==> src/rtl/uart_pkg.sv <==
// Shared UART definitions: RX FSM state encoding, minimum bit period and parity modes.
// Used by the RX engine, the register block and the TX engine.
package uart_pkg;

    localparam int unsigned UART_MIN_PERIOD = 4;

    typedef enum logic [2:0] {
        RX_IDLE   = 3'd0,
        RX_START  = 3'd1,
        RX_DATA   = 3'd2,
        RX_PARITY = 3'd3,
        RX_STOP   = 3'd4
    } uart_rx_state_e;

    typedef enum logic {
        PARITY_NONE = 1'b0,
        PARITY_EVEN = 1'b1
    } uart_parity_e;

    function automatic logic [15:0] clamp_period(input logic [15:0] period,
                                                 input logic [15:0] min_period);
        return (period < min_period) ? min_period : period;
    endfunction

endpackage

==> src/rtl/uart_rx_sync.sv <==
// Metastability synchronizer for the asynchronous rx line plus a falling-edge detect on the
// synchronized value. The line idles high, so every stage powers up and resets to 1.
module uart_rx_sync #(
    parameter int unsigned SYNC_STAGES = 2
) (
    input  logic clk_i,
    input  logic rst_i,
    input  logic rx_i,
    output logic rx_s_o,
    output logic fall_s_o
);

    logic [SYNC_STAGES-1:0] sync_q;
    logic                   prev_q;

    // NOTE: sequential state uses non-blocking assignments so every flop samples pre-edge values.
    always_ff @(posedge clk_i or posedge rst_i) begin
        if (rst_i) begin
            sync_q <= '1;
            prev_q <= 1'b1;
        end else begin
            sync_q <= {sync_q[SYNC_STAGES-2:0], rx_i};
            prev_q <= sync_q[SYNC_STAGES-1];
        end
    end

    assign rx_s_o   = sync_q[SYNC_STAGES-1];
    assign fall_s_o = prev_q & ~sync_q[SYNC_STAGES-1];

endmodule

==> src/rtl/uart_rx_engine.sv <==
// UART receive sequencer: start/data/parity/stop FSM with a per-frame latched configuration,
// delivering one byte plus parity/frame/overrun status to the register block.
module uart_rx_engine
    import uart_pkg::*;
#(
    parameter int unsigned MIN_PERIOD  = UART_MIN_PERIOD,
    parameter int unsigned SYNC_STAGES = 2
) (
    input  logic        clk_i,
    input  logic        rst_i,
    input  logic        rx_i,
    input  logic [15:0] cfg_period_i,
    input  logic        cfg_parity_en_i,
    input  logic        cfg_stop2_i,
    input  logic        rx_ack_i,
    output logic [7:0]  rx_data_o,
    output logic        rx_valid_o,
    output logic        busy_o,
    output logic        parity_err_o,
    output logic        frame_err_o,
    output logic        overrun_o
);

    localparam logic [15:0] MinPeriod = 16'(MIN_PERIOD);

    logic rx_s;
    logic fall_s;

    uart_rx_sync #(
        .SYNC_STAGES(SYNC_STAGES)
    ) u_sync (
        .clk_i   (clk_i),
        .rst_i   (rst_i),
        .rx_i    (rx_i),
        .rx_s_o  (rx_s),
        .fall_s_o(fall_s)
    );

    uart_rx_state_e state_q, state_d;
    logic [15:0]    cnt_q, cnt_d;
    logic [15:0]    period_q, period_d;
    uart_parity_e   parity_q, parity_d;
    logic           stop2_q, stop2_d;
    logic [2:0]     bit_cnt_q, bit_cnt_d;
    logic [7:0]     shift_q, shift_d;
    logic           par_err_q, par_err_d;
    logic           frame_err_q, frame_err_d;
    logic           done_q, done_d;

    logic [7:0]     data_q, data_d;
    logic           valid_q, valid_d;
    logic           perr_q, perr_d;
    logic           ferr_q, ferr_d;
    logic           ovr_q, ovr_d;

    logic [15:0]    period_eff;
    logic           sample;

    assign period_eff = clamp_period(cfg_period_i, MinPeriod);
    assign sample     = (cnt_q == 16'd1);

    always_ff @(posedge clk_i or posedge rst_i) begin
        if (rst_i) begin
            state_q <= RX_IDLE;
        end else begin
            state_q <= state_d;
        end
    end

    always_comb begin
        // NOTE: every _d defaults to its hold value first, so no branch can infer a latch.
        state_d     = state_q;
        cnt_d       = cnt_q;
        period_d    = period_q;
        parity_d    = parity_q;
        stop2_d     = stop2_q;
        bit_cnt_d   = bit_cnt_q;
        shift_d     = shift_q;
        par_err_d   = par_err_q;
        frame_err_d = frame_err_q;
        done_d      = 1'b0;
        data_d      = data_q;
        valid_d     = valid_q;
        perr_d      = perr_q;
        ferr_d      = ferr_q;
        ovr_d       = ovr_q;

        if (state_q != RX_IDLE && !sample) begin
            cnt_d = cnt_q - 16'd1;
        end

        case (state_q)
            RX_IDLE: begin
                if (fall_s) begin
                    state_d     = RX_START;
                    period_d    = period_eff;
                    cnt_d       = period_eff >> 1;
                    parity_d    = cfg_parity_en_i ? PARITY_EVEN : PARITY_NONE;
                    stop2_d     = cfg_stop2_i;
                    bit_cnt_d   = 3'd0;
                    par_err_d   = 1'b0;
                    frame_err_d = 1'b0;
                end
            end
            RX_START: begin
                if (sample) begin
                    // A high line at mid-start is a glitch: drop back silently.
                    state_d = rx_s ? RX_IDLE : RX_DATA;
                    cnt_d   = period_q;
                end
            end
            RX_DATA: begin
                if (sample) begin
                    shift_d   = {rx_s, shift_q[7:1]};
                    cnt_d     = period_q;
                    bit_cnt_d = bit_cnt_q + 3'd1;
                    if (bit_cnt_q == 3'd7) begin
                        state_d = (parity_q == PARITY_EVEN) ? RX_PARITY : RX_STOP;
                    end
                end
            end
            RX_PARITY: begin
                if (sample) begin
                    par_err_d = (^shift_q) ^ rx_s;
                    cnt_d     = period_q;
                    state_d   = RX_STOP;
                end
            end
            RX_STOP: begin
                if (sample) begin
                    frame_err_d = frame_err_q | ~rx_s;
                    // bit_cnt wrapped to 0 after the data bits; reuse it to count stop bits.
                    if (stop2_q && bit_cnt_q == 3'd0) begin
                        bit_cnt_d = 3'd1;
                        cnt_d     = period_q;
                    end else begin
                        state_d = RX_IDLE;
                        done_d  = 1'b1;
                    end
                end
            end
            default: state_d = RX_IDLE;
        endcase

        // Completion beats a coincident ack; the ack only suppresses the overrun.
        if (done_q) begin
            data_d  = shift_q;
            valid_d = 1'b1;
            perr_d  = par_err_q;
            ferr_d  = frame_err_q;
            ovr_d   = ~rx_ack_i & (ovr_q | valid_q);
        end else if (rx_ack_i) begin
            valid_d = 1'b0;
            perr_d  = 1'b0;
            ferr_d  = 1'b0;
            ovr_d   = 1'b0;
        end
    end

    always_ff @(posedge clk_i or posedge rst_i) begin
        if (rst_i) begin
            cnt_q       <= '0;
            period_q    <= MinPeriod;
            parity_q    <= PARITY_NONE;
            stop2_q     <= 1'b0;
            bit_cnt_q   <= '0;
            shift_q     <= '0;
            par_err_q   <= 1'b0;
            frame_err_q <= 1'b0;
            done_q      <= 1'b0;
            data_q      <= '0;
            valid_q     <= 1'b0;
            perr_q      <= 1'b0;
            ferr_q      <= 1'b0;
            ovr_q       <= 1'b0;
        end else begin
            cnt_q       <= cnt_d;
            period_q    <= period_d;
            parity_q    <= parity_d;
            stop2_q     <= stop2_d;
            bit_cnt_q   <= bit_cnt_d;
            shift_q     <= shift_d;
            par_err_q   <= par_err_d;
            frame_err_q <= frame_err_d;
            done_q      <= done_d;
            data_q      <= data_d;
            valid_q     <= valid_d;
            perr_q      <= perr_d;
            ferr_q      <= ferr_d;
            ovr_q       <= ovr_d;
        end
    end

    assign rx_data_o    = data_q;
    assign rx_valid_o   = valid_q;
    assign busy_o       = (state_q != RX_IDLE);
    assign parity_err_o = perr_q;
    assign frame_err_o  = ferr_q;
    assign overrun_o    = ovr_q;

endmodule

==> config.mk <==
export PLATFORM = asap7
export DESIGN_NAME = uart_rx_engine
export DESIGN_NICKNAME = d
export VERILOG_FILES = /design/src/rtl/uart_pkg.sv /design/src/rtl/uart_rx_sync.sv /design/src/rtl/uart_rx_engine.sv
export SDC_FILE = /design/constraint.sdc
export NUM_CORES = 1
export LEC_CHECK = 0
export BUFFER_PORTS_ARGS = -buffer_cell BUFx3_ASAP7_75t_R
export CAP_MARGIN = 20
export CORE_MARGIN = 0.5
export CORE_UTILIZATION = 60
export CORNER = BC
export CTS_BUF_LIST = BUFx8_ASAP7_75t_R
export CTS_CLUSTER_SIZE = 24
export DETAILED_ROUTE_END_ITERATION = 6
export PLACE_DENSITY = 0.82
export SYNTH_ARGS = -nofsm -noshare
export SYNTH_HDL_FRONTEND = slang
export SYNTH_SLANG_ARGS = --single-unit
==> constraint.sdc <==
# times in ps, capacitances in fF
create_clock -name clk_i -period 375 [get_ports clk_i]
set_input_delay 18.75 -clock clk_i [delete_from_list [all_inputs] [get_ports clk_i]]
set_output_delay 18.75 -clock clk_i [all_outputs]
set_load 2 [all_outputs]
-- Word-level counts from Yosys, hierarchy flattened
Index checks and enable logic that the tools add are counted.
- register bits: 66
- bits of input ports: 22
- output and inout port bits: 13
- logic and storage cells: 95
- $add $sub $neg: 2
- order comparisons: 1
- equal/unequal tests: 14
- multiplexer cells: 36
- bitwise gates (word level): 7
- reduce and logical (&&, ||, !) cells: 18
- operator list (kind ; number):
    16-bit 2-to-1 mux ; 6
    16-bit case mux with 3 select lines ; 1
    3-bit 2-to-1 mux ; 12
    16-bit by 1-bit equality test with 1-bit output (second input constant) ; 1
    16-bit by 3-bit < comparator with 1-bit output (second input constant) ; 1
    2-bit inequality test (second input constant) ; 8
    16-bit by 1-bit subtractor with 16-bit output (second input constant) ; 1
    3-bit case mux with 5 select lines ; 1
    1-bit 2-to-1 mux ; 12
    3-bit case mux with 3 select lines ; 1
    8-bit XOR reduction ; 1
    7-bit AND reduction ; 1
    3-bit by 2-bit equality test with 1-bit output (second input constant) ; 2
    3-bit equality test (second input constant) ; 2
    3-bit logical NOT ; 2
    3-bit AND reduction ; 2
    2-bit nonzero test ; 3
    3-bit nonzero test ; 2
    5-bit AND reduction ; 1
    1-bit case mux with 2 select lines ; 2
    2-bit AND reduction ; 2
    3-bit by 1-bit adder with 3-bit output (second input constant) ; 1
    3-bit by 1-bit equality test with 1-bit output (second input constant) ; 1
    3-bit OR reduction ; 1
    7 further kinds ; 11

-- Longest topological paths before layout
Gate-level depths: netlist (run 1).
- word-level depth: 7
- gate-level depth with buffers: 7

-- Cells and area by module
A second synthesis (run 1) with hierarchy kept.
- cell total of the unflattened synthesis: 342
- area, all modules: 51.365 um^2
- by module, submodules not included (module ; instances ; cells an instance ; area an instance (um^2) ; seq. area each (um^2)):
    uart_rx_engine ; 1 ; 334 ; 49.864 ; 23.882
    uart_rx_sync ; 1 ; 8 ; 1.502 ; 1.137

-- Worst setup path before layout (run 1)
No wires, ideal clock.
- path type: flip-flop to flip-flop
- start point: register cnt_q[4]
- end point: register cnt_q[14]
- arrival time: 189.8 ps
- slack: 170.6 ps
- cell stages (with the launch flop): 7
- cell sequence: DFFASRHQNx1 -> AND4x2 -> AND3x4 -> BUFx12f -> AND4x2 -> XNOR2x2 -> AO21x2
- cells in the longest elaborated chain, start to end: 7
- elaborated cells between the ends (all ways): 10
- those cells by class: add/sub: 1; eq/ne: 1; mux: 6; reduce/logical: 2
- RTL lines (element ; line ; RTL):
    start, declared ; uart_rx_engine.sv:40 ; logic [15:0] cnt_q, cnt_d;
    start signal, assigned ; uart_rx_engine.sv:177 ; cnt_q <= cnt_d;
    branches (longest 6 deep; another with 16-bit by 1-bit subtractor with 16-bit output) ; n/a ;
    16-bit case mux with 3 select lines * ; uart_rx_engine.sv:92 ; case (state_q)
    named net cnt_d[14] ; uart_rx_engine.sv:40 ;
Mark *: on every way through the listed nets, which the timed path passes.
A chain may end at the register's enable or synchronous reset.

-- Final worst setup path (run 1)
- start point: register state_q[0]
- end point: register stop2_q
- cells in the longest elaborated chain, start to end: 2
- RTL lines (element ; line ; RTL):
    start, declared ; uart_rx_engine.sv:39 ; uart_rx_state_e state_q, state_d;
    start signal, assigned ; uart_rx_engine.sv:66 ; state_q <= state_d;
    3-bit logical NOT ; uart_rx_engine.sv:92 ;
    2-bit AND reduction (no source line) ; n/a ;
    end signal, assigned ; uart_rx_engine.sv:180 ; stop2_q <= stop2_d;
    end, declared ; uart_rx_engine.sv:43 ; logic stop2_q, stop2_d;
No other way between the ends.

==> impl_metrics.env, run 1 <==
export IMPL_clkTransAtPathRegs_ps=11
export IMPL_slew_headroom=0.630
export IMPL_post_place_ws_ps=132
export IMPL_final_area_um2=64.1
export IMPL_place_area_um2=60.4
export IMPL_yosysSeqAreaShare=0.463
export IMPL_synth_flop_cell="DFFASRHQNx1"
export IMPL_clk_path_buf_depth=2
export IMPL_row_count=34
export IMPL_drv_cap=0
export IMPL_reg2reg_from="state_q[0]$_DFFE_PP0P_"
export IMPL_drive_gt1_frac=0.362
export IMPL_dr_pass1_iters=4
export IMPL_wl_per_cell_um=1.66
export IMPL_ys_async_sr_fraction=1.00
export IMPL_grt_first_pass_wirelength_um=1520
export IMPL_syn2layout_area_growth_pct=18.7
export IMPL_fp_dieH_um=10.5
export IMPL_holdCritPathClass="in2reg"
export IMPL_synth_area_leaders="DFFASRHQNx1, XNOR2x2, OA21x2"
export IMPL_use_m3=0.223
export IMPL_yosysWarnings=1
export IMPL_die_area_um2=110
export IMPL_antenna_cells=0
export IMPL_synth_top_area_frac=0.463
export IMPL_min_from="cfg_parity_en_i"
export IMPL_syn_area_um2=54.0
export IMPL_use_m4=0.0302
export IMPL_drtAntennaViolNets=0
export IMPL_core_area_um2=86.3
export IMPL_ir_drop_mv=5.34
export IMPL_holdPathStages=3
export IMPL_finalHoldViolCount=0
export IMPL_final_util=0.743
export IMPL_power_density_nw_per_um2=20300
export IMPL_start_kind="flop"
export IMPL_worstMarginPinSlew_ps=118
export IMPL_clock_sinks=66
export IMPL_clock_latency_ps=41
export IMPL_ios=35
export IMPL_min_to="parity_q$_DFFE_PP0P_"
export IMPL_busiest_layer="M2"
export IMPL_report_final_slew_viol_count=0
export IMPL_critPathCaptureType="flop"
export IMPL_yosys_top_cells_count="DFFASRHQNx1, INVx1, OA21x2, NAND2x1, XNOR2x2"
export IMPL_grt_pass1_vias=3352
export IMPL_fin_tns_setup_ps=0
export IMPL_timing_fmax_mhz=4070
export IMPL_dr_first_iter_drc_count=85
export IMPL_grt_max_degree=36
export IMPL_io_buffers=34
export IMPL_die_x_um=10.5
export IMPL_crit_fanout=23
export IMPL_status="complete, no violations"
export IMPL_track_usage=0.107
export IMPL_nNetsFinal=492
export IMPL_finalCriticalPeriod_ps=246
export IMPL_worst_r2r_endpoint="stop2_q$_DFFE_PP0P_"
export IMPL_num_vias=3627
export IMPL_use_m2=0.247
export IMPL_yosysMostFrequentCell="DFFASRHQNx1"
export IMPL_whs_ps=2.73
export IMPL_synth_seq_cells=66
export IMPL_final_setup_worst_slack_ps=129
export IMPL_cts_htree_levels=3
export IMPL_viasPerCell=6.68
export IMPL_seqCellArea_um2=25.0
export IMPL_fin_skew_ps=2.39
export IMPL_wirelength_um=902
export IMPL_required_ps=402
export IMPL_cts_tree="done"
export IMPL_yosysTopAreaCell="DFFASRHQNx1"
export IMPL_numCtsBuffers=9
export IMPL_clockRootBuffer="BUFx8"
export IMPL_r2r_cells=5
export IMPL_postCtsSetupBuffers=0
export IMPL_fin_crit_sh=0.656
export IMPL_dp_hpwl_um=646
export IMPL_drc=0
export IMPL_syn_avg_cell_area_um2=0.153
export IMPL_synth_cell_types=42
export IMPL_synth_cells=354
export IMPL_place_congestion=0.602
export IMPL_worst_setup_path_type="reg2reg"
export IMPL_setup_violations_final=0
export IMPL_start_util=0.626
export IMPL_reg2reg_slack_ps=129
export IMPL_multi_input_area_um2=25.3
export IMPL_p_leak_nw=33.5
export IMPL_rsz0062_at_grt="false"
export IMPL_grt_overflow_total=0
export IMPL_arrival_ps=273
export IMPL_fillers=432
-- report_power, final --
part,internal (mW),leakage (nW),switching (mW),total [mW]
Clock,0.129,1.86,0.109,0.237
Sequential,0.355,7.34,0.104,0.459
Combinational,0.349,24.3,0.255,0.604
Total,0.832,33.5,0.468,1.30
-- layout make-up --
| class | count | area share |
|---|---|---|
| Multi-Input combinational cell | 224 | 0.394 |
| Sequential cell | 66 | 0.390 |
| Timing Repair Buffer | 58 | 0.0744 |
| Tie cell | 66 | 0.0450 |
| Inverter | 45 | 0.0309 |
| Tap cell | 68 | 0.0309 |
| Clock buffer | 10 | 0.0273 |
| Clock inverter | 6 | 0.00750 |
-- flip-flops by register name, indices dropped and copies added (netlist names), 2 cells and up --
signal / count
bit_cnt_q: 3
cnt_q: 16
period_q: 16
rx_data_o: 8
shift_q: 8
state_q: 3
u_sync.sync_q: 2
-- worst max path at each step --
stage                            from                  end  slack (ps)  cells past startpoint
3_5_place_dp   state_q[0]$_DFFE_PP0P_  stop2_q$_DFFE_PP0P_         132                      5
2_1_floorplan      cnt_q[4]$_DFF_PP0_  cnt_q[14]$_DFF_PP0_         171                      6
4_1_cts        state_q[0]$_DFFE_PP0P_  stop2_q$_DFFE_PP0P_         131                      5
5_1_grt        state_q[0]$_DFFE_PP0P_  stop2_q$_DFFE_PP0P_         122                      5
6_report       state_q[0]$_DFFE_PP0P_  stop2_q$_DFFE_PP0P_         129                      5
3_3_place_gp   state_q[0]$_DFFE_PP0P_  stop2_q$_DFFE_PP0P_         136                      5
-- worst max-delay path: stages, from the launching register on --
cell and delay (ps):
DFFASRHQNx1 75, NAND3x2 34, OR3x1 42, BUFx3 39
OR2x2 22, OA21x2 15
-- timing repair --
item                                   4_1_cts  5_1_grt
hold buffers                                19        2
resized for setup                            0        0
endpoints found under the hold margin       20        2
-- kinds of logic after synthesis --
kind of cell | Yosys count | share of synthesized area
xor+xnor | 22 | 0.0656
compound gates | 97 | 0.199
simple gates | 105 | 0.203
flops | 66 | 0.463
buf+inv | 63 | 0.0688
other cells | 1 | 0.000809
-- metal layers --
metal / share of wire / wire length [µm]
M2: 0.34 / 311
M3: 0.53 / 480
M4: 0.10 / 90
M5: 0.022 / 20
M6: 0 / 0
M7: 0 / 0
-- placed cells by master (no fill, tap or decap), types with 4 or more instances in the layout --
| cell type | netlist | layout |
|---|---|---|
| AND2x2 | 11 | 11 |
| AND3x1 | 18 | 18 |
| AND4x1 | 4 | 4 |
| AND4x2 | 6 | 6 |
| AO21x1 | 13 | 13 |
| AO21x2 | 11 | 11 |
| AO22x1 | 10 | 10 |
| AO32x1 | 4 | 4 |
| AOI21x1 | 15 | 15 |
| BUFx2 | 12 | 21 |
| BUFx3 | 2 | 37 |
| BUFx8 | 0 | 10 |
| DFFASRHQNx1 | 66 | 66 |
| INVx1 | 45 | 44 |
| NAND2x1 | 26 | 26 |
| NAND3x1 | 5 | 5 |
| OA21x2 | 30 | 30 |
| OAI21x1 | 5 | 5 |
| OR2x2 | 6 | 6 |
| OR3x1 | 6 | 6 |
| OR4x1 | 8 | 8 |
| TIEHIx1 | 1 | 66 |
| XNOR2x2 | 20 | 20 |
-- per-stage QoR --
stage | instances | total power, mW
6_report | 543 | 1.30
5_1_grt | 543 | 1.34
4_1_cts | 541 | 1.30
3_5_place_dp | 506 | 1.06
3_3_place_gp | 506 | 1.05
2_1_floorplan | 419 | 1.02
Power figures use the tool's default switching activity.
==> run 2, diff against run 1 <==
--- a/config.mk
+++ b/config.mk
@@ -8,12 +8,12 @@
 export BUFFER_PORTS_ARGS = -buffer_cell BUFx3_ASAP7_75t_R
 export CAP_MARGIN = 20
 export CORE_MARGIN = 0.5
-export CORE_UTILIZATION = 60
+export CORE_UTILIZATION = 56
 export CORNER = BC
 export CTS_BUF_LIST = BUFx8_ASAP7_75t_R
 export CTS_CLUSTER_SIZE = 24
 export DETAILED_ROUTE_END_ITERATION = 6
-export PLACE_DENSITY = 0.82
+export PLACE_DENSITY = 0.8
 export SYNTH_ARGS = -nofsm -noshare
 export SYNTH_HDL_FRONTEND = slang
 export SYNTH_SLANG_ARGS = --single-unit
==> constraint.sdc (replaced) <==
# times in ps, capacitances in fF
create_clock -name clk_i -period 210 [get_ports clk_i]
set_input_delay 10.5 -clock clk_i [delete_from_list [all_inputs] [get_ports clk_i]]
set_output_delay 10.5 -clock clk_i [all_outputs]
set_load 2 [all_outputs]
==> impl_metrics.env, run 2 (synthesized netlist as in run 1, its figures left out) <==
export IMPL_status="complete, no violations"
export IMPL_start_util=0.569
export IMPL_r2r_cells=5
export IMPL_rsz0062_at_grt="false"
export IMPL_top_regs="cnt_q: 16 flops, period_q: 16 flops"
export IMPL_place_congestion=0.591
export IMPL_slew_headroom=0.698
export IMPL_cp_cell_sequence="NAND3x2 -> AND5x2 -> AND4x2 -> XNOR2x2 -> AO21x2"
export IMPL_syn2layout_area_growth_pct=25.3
export IMPL_antenna_cells=0
export IMPL_clk_path_buf_depth=2
export IMPL_fillers=481
export IMPL_setup_violations_final=0
export IMPL_viasPerCell=6.60
export IMPL_clock_latency_ps=40
export IMPL_finalHoldViolCount=0
export IMPL_worstMarginPinSlew_ps=96.8
export IMPL_final_setup_worst_slack_ps=2.13
export IMPL_cts_tree="done"
export IMPL_report_final_slew_viol_count=0
export IMPL_grt_max_degree=30
export IMPL_wirelength_um=1000
export IMPL_slowest_stage="DFFASRHQNx1"
export IMPL_critPathCaptureType="flop"
export IMPL_required_ps=237
export IMPL_ir_drop_mv=9.70
export IMPL_final_cell_mix="DFFASRHQNx1, TIEHIx1, BUFx3, INVx1, BUFx2"
export IMPL_path_buf_inv=0
export IMPL_start_kind="flop"
export IMPL_arrival_ps=234
export IMPL_cts_htree_levels=3
export IMPL_use_m3=0.253
export IMPL_timing_fmax_mhz=4810
export IMPL_cp_top_family="simple AND/OR/NAND/NOR gates"
export IMPL_drv_cap=0
export IMPL_cp_startpoint="state_q[2]$_DFFE_PP0P_"
export IMPL_fp_dieH_um=10.8
export IMPL_busiest_layer="M2"
export IMPL_holdCritPathClass="in2async"
export IMPL_post_place_ws_ps=4.86
export IMPL_clockRootBuffer="BUFx8"
export IMPL_dp_hpwl_um=724
export IMPL_dr_pass1_iters=4
export IMPL_fin_crit_sh=0.990
export IMPL_worst_r2r_endpoint="cnt_q[7]$_DFF_PP0_"
export IMPL_drc=0
export IMPL_grt_pass1_vias=3738
export IMPL_crit_fanout=9
export IMPL_track_usage=0.116
export IMPL_die_x_um=10.8
export IMPL_fin_tns_setup_ps=0
export IMPL_die_area_um2=117
export IMPL_p_leak_nw=37.2
export IMPL_finalCriticalPeriod_ps=208
export IMPL_core_area_um2=95.0
export IMPL_grt_overflow_total=0
export IMPL_row_count=36
export IMPL_path_depth=5
export IMPL_worst_setup_path_type="reg2reg"
export IMPL_clock_sinks=66
export IMPL_clkTransAtPathRegs_ps=12
export IMPL_wl_per_cell_um=1.71
export IMPL_power_density_nw_per_um2=35700
export IMPL_num_vias=3877
export IMPL_use_m4=0.0221
export IMPL_dr_first_iter_drc_count=138
export IMPL_drtAntennaViolNets=0
export IMPL_use_m2=0.257
export IMPL_reg2reg_slack_ps=2
export IMPL_numCtsBuffers=9
export IMPL_max_stage_delay_ps=61
export IMPL_io_buffers=34
export IMPL_nNetsFinal=532
export IMPL_crit_end="cnt_q[7]$_DFF_PP0_"
export IMPL_drive_gt1_frac=0.410
export IMPL_ios=35
export IMPL_grt_first_pass_wirelength_um=1680
export IMPL_fin_skew_ps=2.41
export IMPL_reg2reg_from="state_q[2]$_DFFE_PP0P_"
-- run 2: cell count changes in the layout (fill, tap and decap cells not counted) --
cell    before  now
INVx4        3    0
INVx2        3    1
INVx1       44   45
INVx3        0    4
INVx5        1    2
BUFx3       37   54
BUFx8       10    9
BUFx6f       0    6
BUFx2       21   38
-- run 2: metal layers --
layer,part of all wire,routed length (µm),up-vias
M7,0,0,-
M6,0,0,0
M5,0.019,19,0
M4,0.083,83,33
M3,0.54,543,221
M2,0.35,356,2162
M1,-,-,1461
-- run 2: how the worst min path moves through the flow --
stage               slack (ps)  depth (start not counted)                    endpoint
floorplan                  0.5                          0  u_sync.sync_q[0]$_DFF_PP1_
global placement            11                          1  u_sync.sync_q[0]$_DFF_PP1_
detailed placement          11                          1  u_sync.sync_q[0]$_DFF_PP1_
CTS                          2                          3     period_q[8]$_DFFE_PP0P_
global route                 2                          3     period_q[7]$_DFFE_PP0P_
finish                    0.07                          3     period_q[8]$_DFFE_PP0P_
-- run 2: repair_timing --
action	4_1_cts	5_1_grt
endpoints found under the hold margin	55	0
hold buffers	38	0
setup buffers	0	4
resized for setup	0	1
setup endpoints to repair	0	7
-- run 2: cell type report --
| type | instances | area [µm²] | share of cell area |
|---|---|---|---|
| flip-flops and latches | 66 | 25.0 | 0.369 |
| repair buffers | 98 | 8.37 | 0.124 |
| well taps | 72 | 2.10 | 0.0310 |
| multi-input cells | 224 | 25.3 | 0.373 |
| inverters | 45 | 1.98 | 0.0293 |
| tie cells | 66 | 2.89 | 0.0426 |
| clock buffers | 9 | 1.57 | 0.0233 |
| clock inverters | 7 | 0.539 | 0.00797 |
-- run 2: stage by stage --
step                power (mW)  utilization  std cells  area, µm²  hold WS [ps]
finish                    2.42        0.713        587       67.7        0.0748
global route              2.49        0.713        587       67.7          1.61
CTS                       2.39        0.709        583       67.3          1.63
detailed placement        1.97        0.657        529       62.4          10.7
global placement          1.95        0.657        529       62.4          10.6
floorplan                 1.81            -        419       56.9         0.528
-- run 2: where the power goes --
| group | switching (mW) | internal, mW | leakage, nW |
|---|---|---|---|
| clock network | 0.194 | 0.211 | 1.74 |
| logic | 0.521 | 0.695 | 28.1 |
| registers | 0.158 | 0.638 | 7.34 |
| total | 0.873 | 1.54 | 37.2 |
-- run 2: worst register-to-register path, delay by kind of cell, from the launching register on --
kind,cells,stage delay (ps)
XOR/XNOR,1,21
AND/OR/NAND/NOR,3,98
AO/OA/AOI/OAI,1,15
flip-flops,1,61
==> run 3, diff against run 2 <==
--- a/config.mk
+++ b/config.mk
@@ -5,8 +5,9 @@
 export SDC_FILE = /design/constraint.sdc
 export NUM_CORES = 1
 export LEC_CHECK = 0
-export BUFFER_PORTS_ARGS = -buffer_cell BUFx3_ASAP7_75t_R
+export BUFFER_PORTS_ARGS = -buffer_cell BUFx2_ASAP7_75t_R
 export CAP_MARGIN = 20
+export CORE_ASPECT_RATIO = 1.2
 export CORE_MARGIN = 0.5
 export CORE_UTILIZATION = 56
 export CORNER = BC
==> impl_metrics.env, run 3 (synthesized netlist as in run 1, its figures left out) <==
export IMPL_status="complete, no violations"
export IMPL_p_leak_nw=35.3
export IMPL_clk_path_buf_depth=2
export IMPL_worst_setup_path_type="reg2reg"
export IMPL_final_cell_mix="BUFx2, DFFASRHQNx1, TIEHIx1, INVx1, OA21x2"
export IMPL_numCtsBuffers=9
export IMPL_clkTransAtPathRegs_ps=11
export IMPL_whs_ps=0.850
export IMPL_clock_sinks=66
export IMPL_drv_cap=0
export IMPL_final_util=0.710
export IMPL_cp_cell_sequence="BUFx6f -> NAND3x2 -> AND5x2 -> AND4x2 -> XNOR2x2 -> AO21x2"
export IMPL_timing_fmax_mhz=4850
export IMPL_cts_resized=0
export IMPL_grt_max_degree=32
export IMPL_drtAntennaViolNets=0
export IMPL_dr_first_iter_drc_count=68
export IMPL_dp_hpwl_um=682
export IMPL_setup_violations_final=0
export IMPL_top_regs="cnt_q: 16 flops, period_q: 16 flops"
export IMPL_crit_fanout=11
export IMPL_drc=0
export IMPL_fin_skew_ps=2.24
export IMPL_grt_first_pass_wirelength_um=1600
export IMPL_fin_tns_setup_ps=0
export IMPL_power_density_nw_per_um2=35800
export IMPL_finalHoldViolCount=0
export IMPL_arrival_ps=232
export IMPL_slowest_stage="DFFASRHQNx1"
export IMPL_viasPerCell=6.47
export IMPL_clockRootBuffer="BUFx8"
export IMPL_io_buffers=34
export IMPL_stdcell_count=583
export IMPL_place_congestion=0.547
export IMPL_clock_latency_ps=40
export IMPL_report_final_slew_viol_count=0
export IMPL_grt_pass1_vias=3560
export IMPL_max_stage_delay_ps=42
export IMPL_fin_crit_sh=0.982
export IMPL_fp_dieH_um=11.8
export IMPL_core_area_um2=93.8
export IMPL_die_area_um2=117
export IMPL_cts_tree="done"
export IMPL_p_total_mw=2.38
export IMPL_rsz0062_at_grt="false"
export IMPL_start_kind="flop"
export IMPL_ios=35
export IMPL_antenna_cells=0
export IMPL_start_util=0.576
export IMPL_track_usage=0.107
export IMPL_worstMarginPinSlew_ps=117
export IMPL_wirelength_um=947
export IMPL_holdCritPathClass="in2reg"
export IMPL_finalCriticalPeriod_ps=206
export IMPL_row_count=39
export IMPL_layout_commonest_cell="BUFx2"
export IMPL_critPathCaptureType="flop"
export IMPL_nNetsFinal=523
export IMPL_syn2layout_area_growth_pct=23.2
export IMPL_wl_per_cell_um=1.62
export IMPL_drive_gt1_frac=0.394
export IMPL_die_x_um=9.97
export IMPL_num_vias=3773
export IMPL_dr_pass1_iters=4
export IMPL_slew_headroom=0.634
export IMPL_grt_overflow_total=0
export IMPL_cts_htree_levels=3
export IMPL_ir_drop_mv=10.1
export IMPL_required_ps=235
export IMPL_placed_cells=532
[run 3: cell types whose count changed in the layout (fill, tap and decap cells not counted)]
cell	change
BUFx3	-41
BUFx2	+32
INVx3	-3
INVx1	+2
INVx5	-2
BUFx8	+1
INVx4	+1
[run 3: path summary, 6_finish.rpt]
kind | start | to | slack (ps) | depth (start not counted)
max | state_q[0]$_DFFE_PP0P_ | cnt_q[7]$_DFF_PP0_ | 4 | 6
min | rx_ack_i | frame_err_o$_DFFE_PP0P_ | 0.9 | 4
max reg2reg | state_q[0]$_DFFE_PP0P_ | cnt_q[7]$_DFF_PP0_ | 4 | 6
min reg2reg | u_sync.sync_q[0]$_DFF_PP1_ | u_sync.sync_q[1]$_DFF_PP1_ | 32 | 1
max in group asynchronous | rst_i | cnt_q[1]$_DFF_PP0_ | 138 | 4
min in group asynchronous | rst_i | cnt_q[7]$_DFF_PP0_ | 4 | 3
[run 3: area by class of cell]
class                   instances  area [µm²]
clock buffers                  10        1.75
clock inverters                 5       0.292
fillers                       477        27.3
inverters                      45        1.98
multi-input cells             224        25.3
flip-flops and latches         66        25.0
well taps                      78        2.27
tie cells                      66        2.89
repair buffers                 89        7.12
[run 3: through the flow]
step,setup WS [ps],instance area (µm²)
2_1_floorplan,5.58,56.9
3_3_place_gp,10.1,61.9
3_5_place_dp,8.43,61.9
4_1_cts,5.75,66.6
5_1_grt,0.709,66.6
6_report,3.70,66.6
[run 3: where the power goes]
part	switching (mW)	internal, mW	total [mW]	leakage (nW)
logic	0.515	0.681	1.20	26.2
clock network	0.172	0.223	0.395	1.69
registers	0.154	0.638	0.792	7.34
total	0.841	1.54	2.38	35.3
[run 3: repair_timing]
item | in CTS | in global routing
setup endpoints to repair | 0 | 0
hold endpoints to repair | 52 | 0
setup buffers | 0 | 0
hold buffers | 36 | 0
[run 3: worst max-delay path: cells and delay by family (launching register included)]
kind / cells / cell delay (ps)
simple gates: 3 / 90
flops: 1 / 42
xor+xnor: 1 / 21
buf+inv: 1 / 20
compound gates: 1 / 15
[run 3: routing by layer]
layer  routed length, µm  GRT usage  vias up  share of wire
M1                     -          -     1442              -
M2                   317      0.228     2086           0.33
M3                   523      0.232      209           0.55
M4                    80     0.0293       36          0.084
M5                    25     0.0331        0          0.026
M6                     0          0        0              0
M7                     0          0        -              0
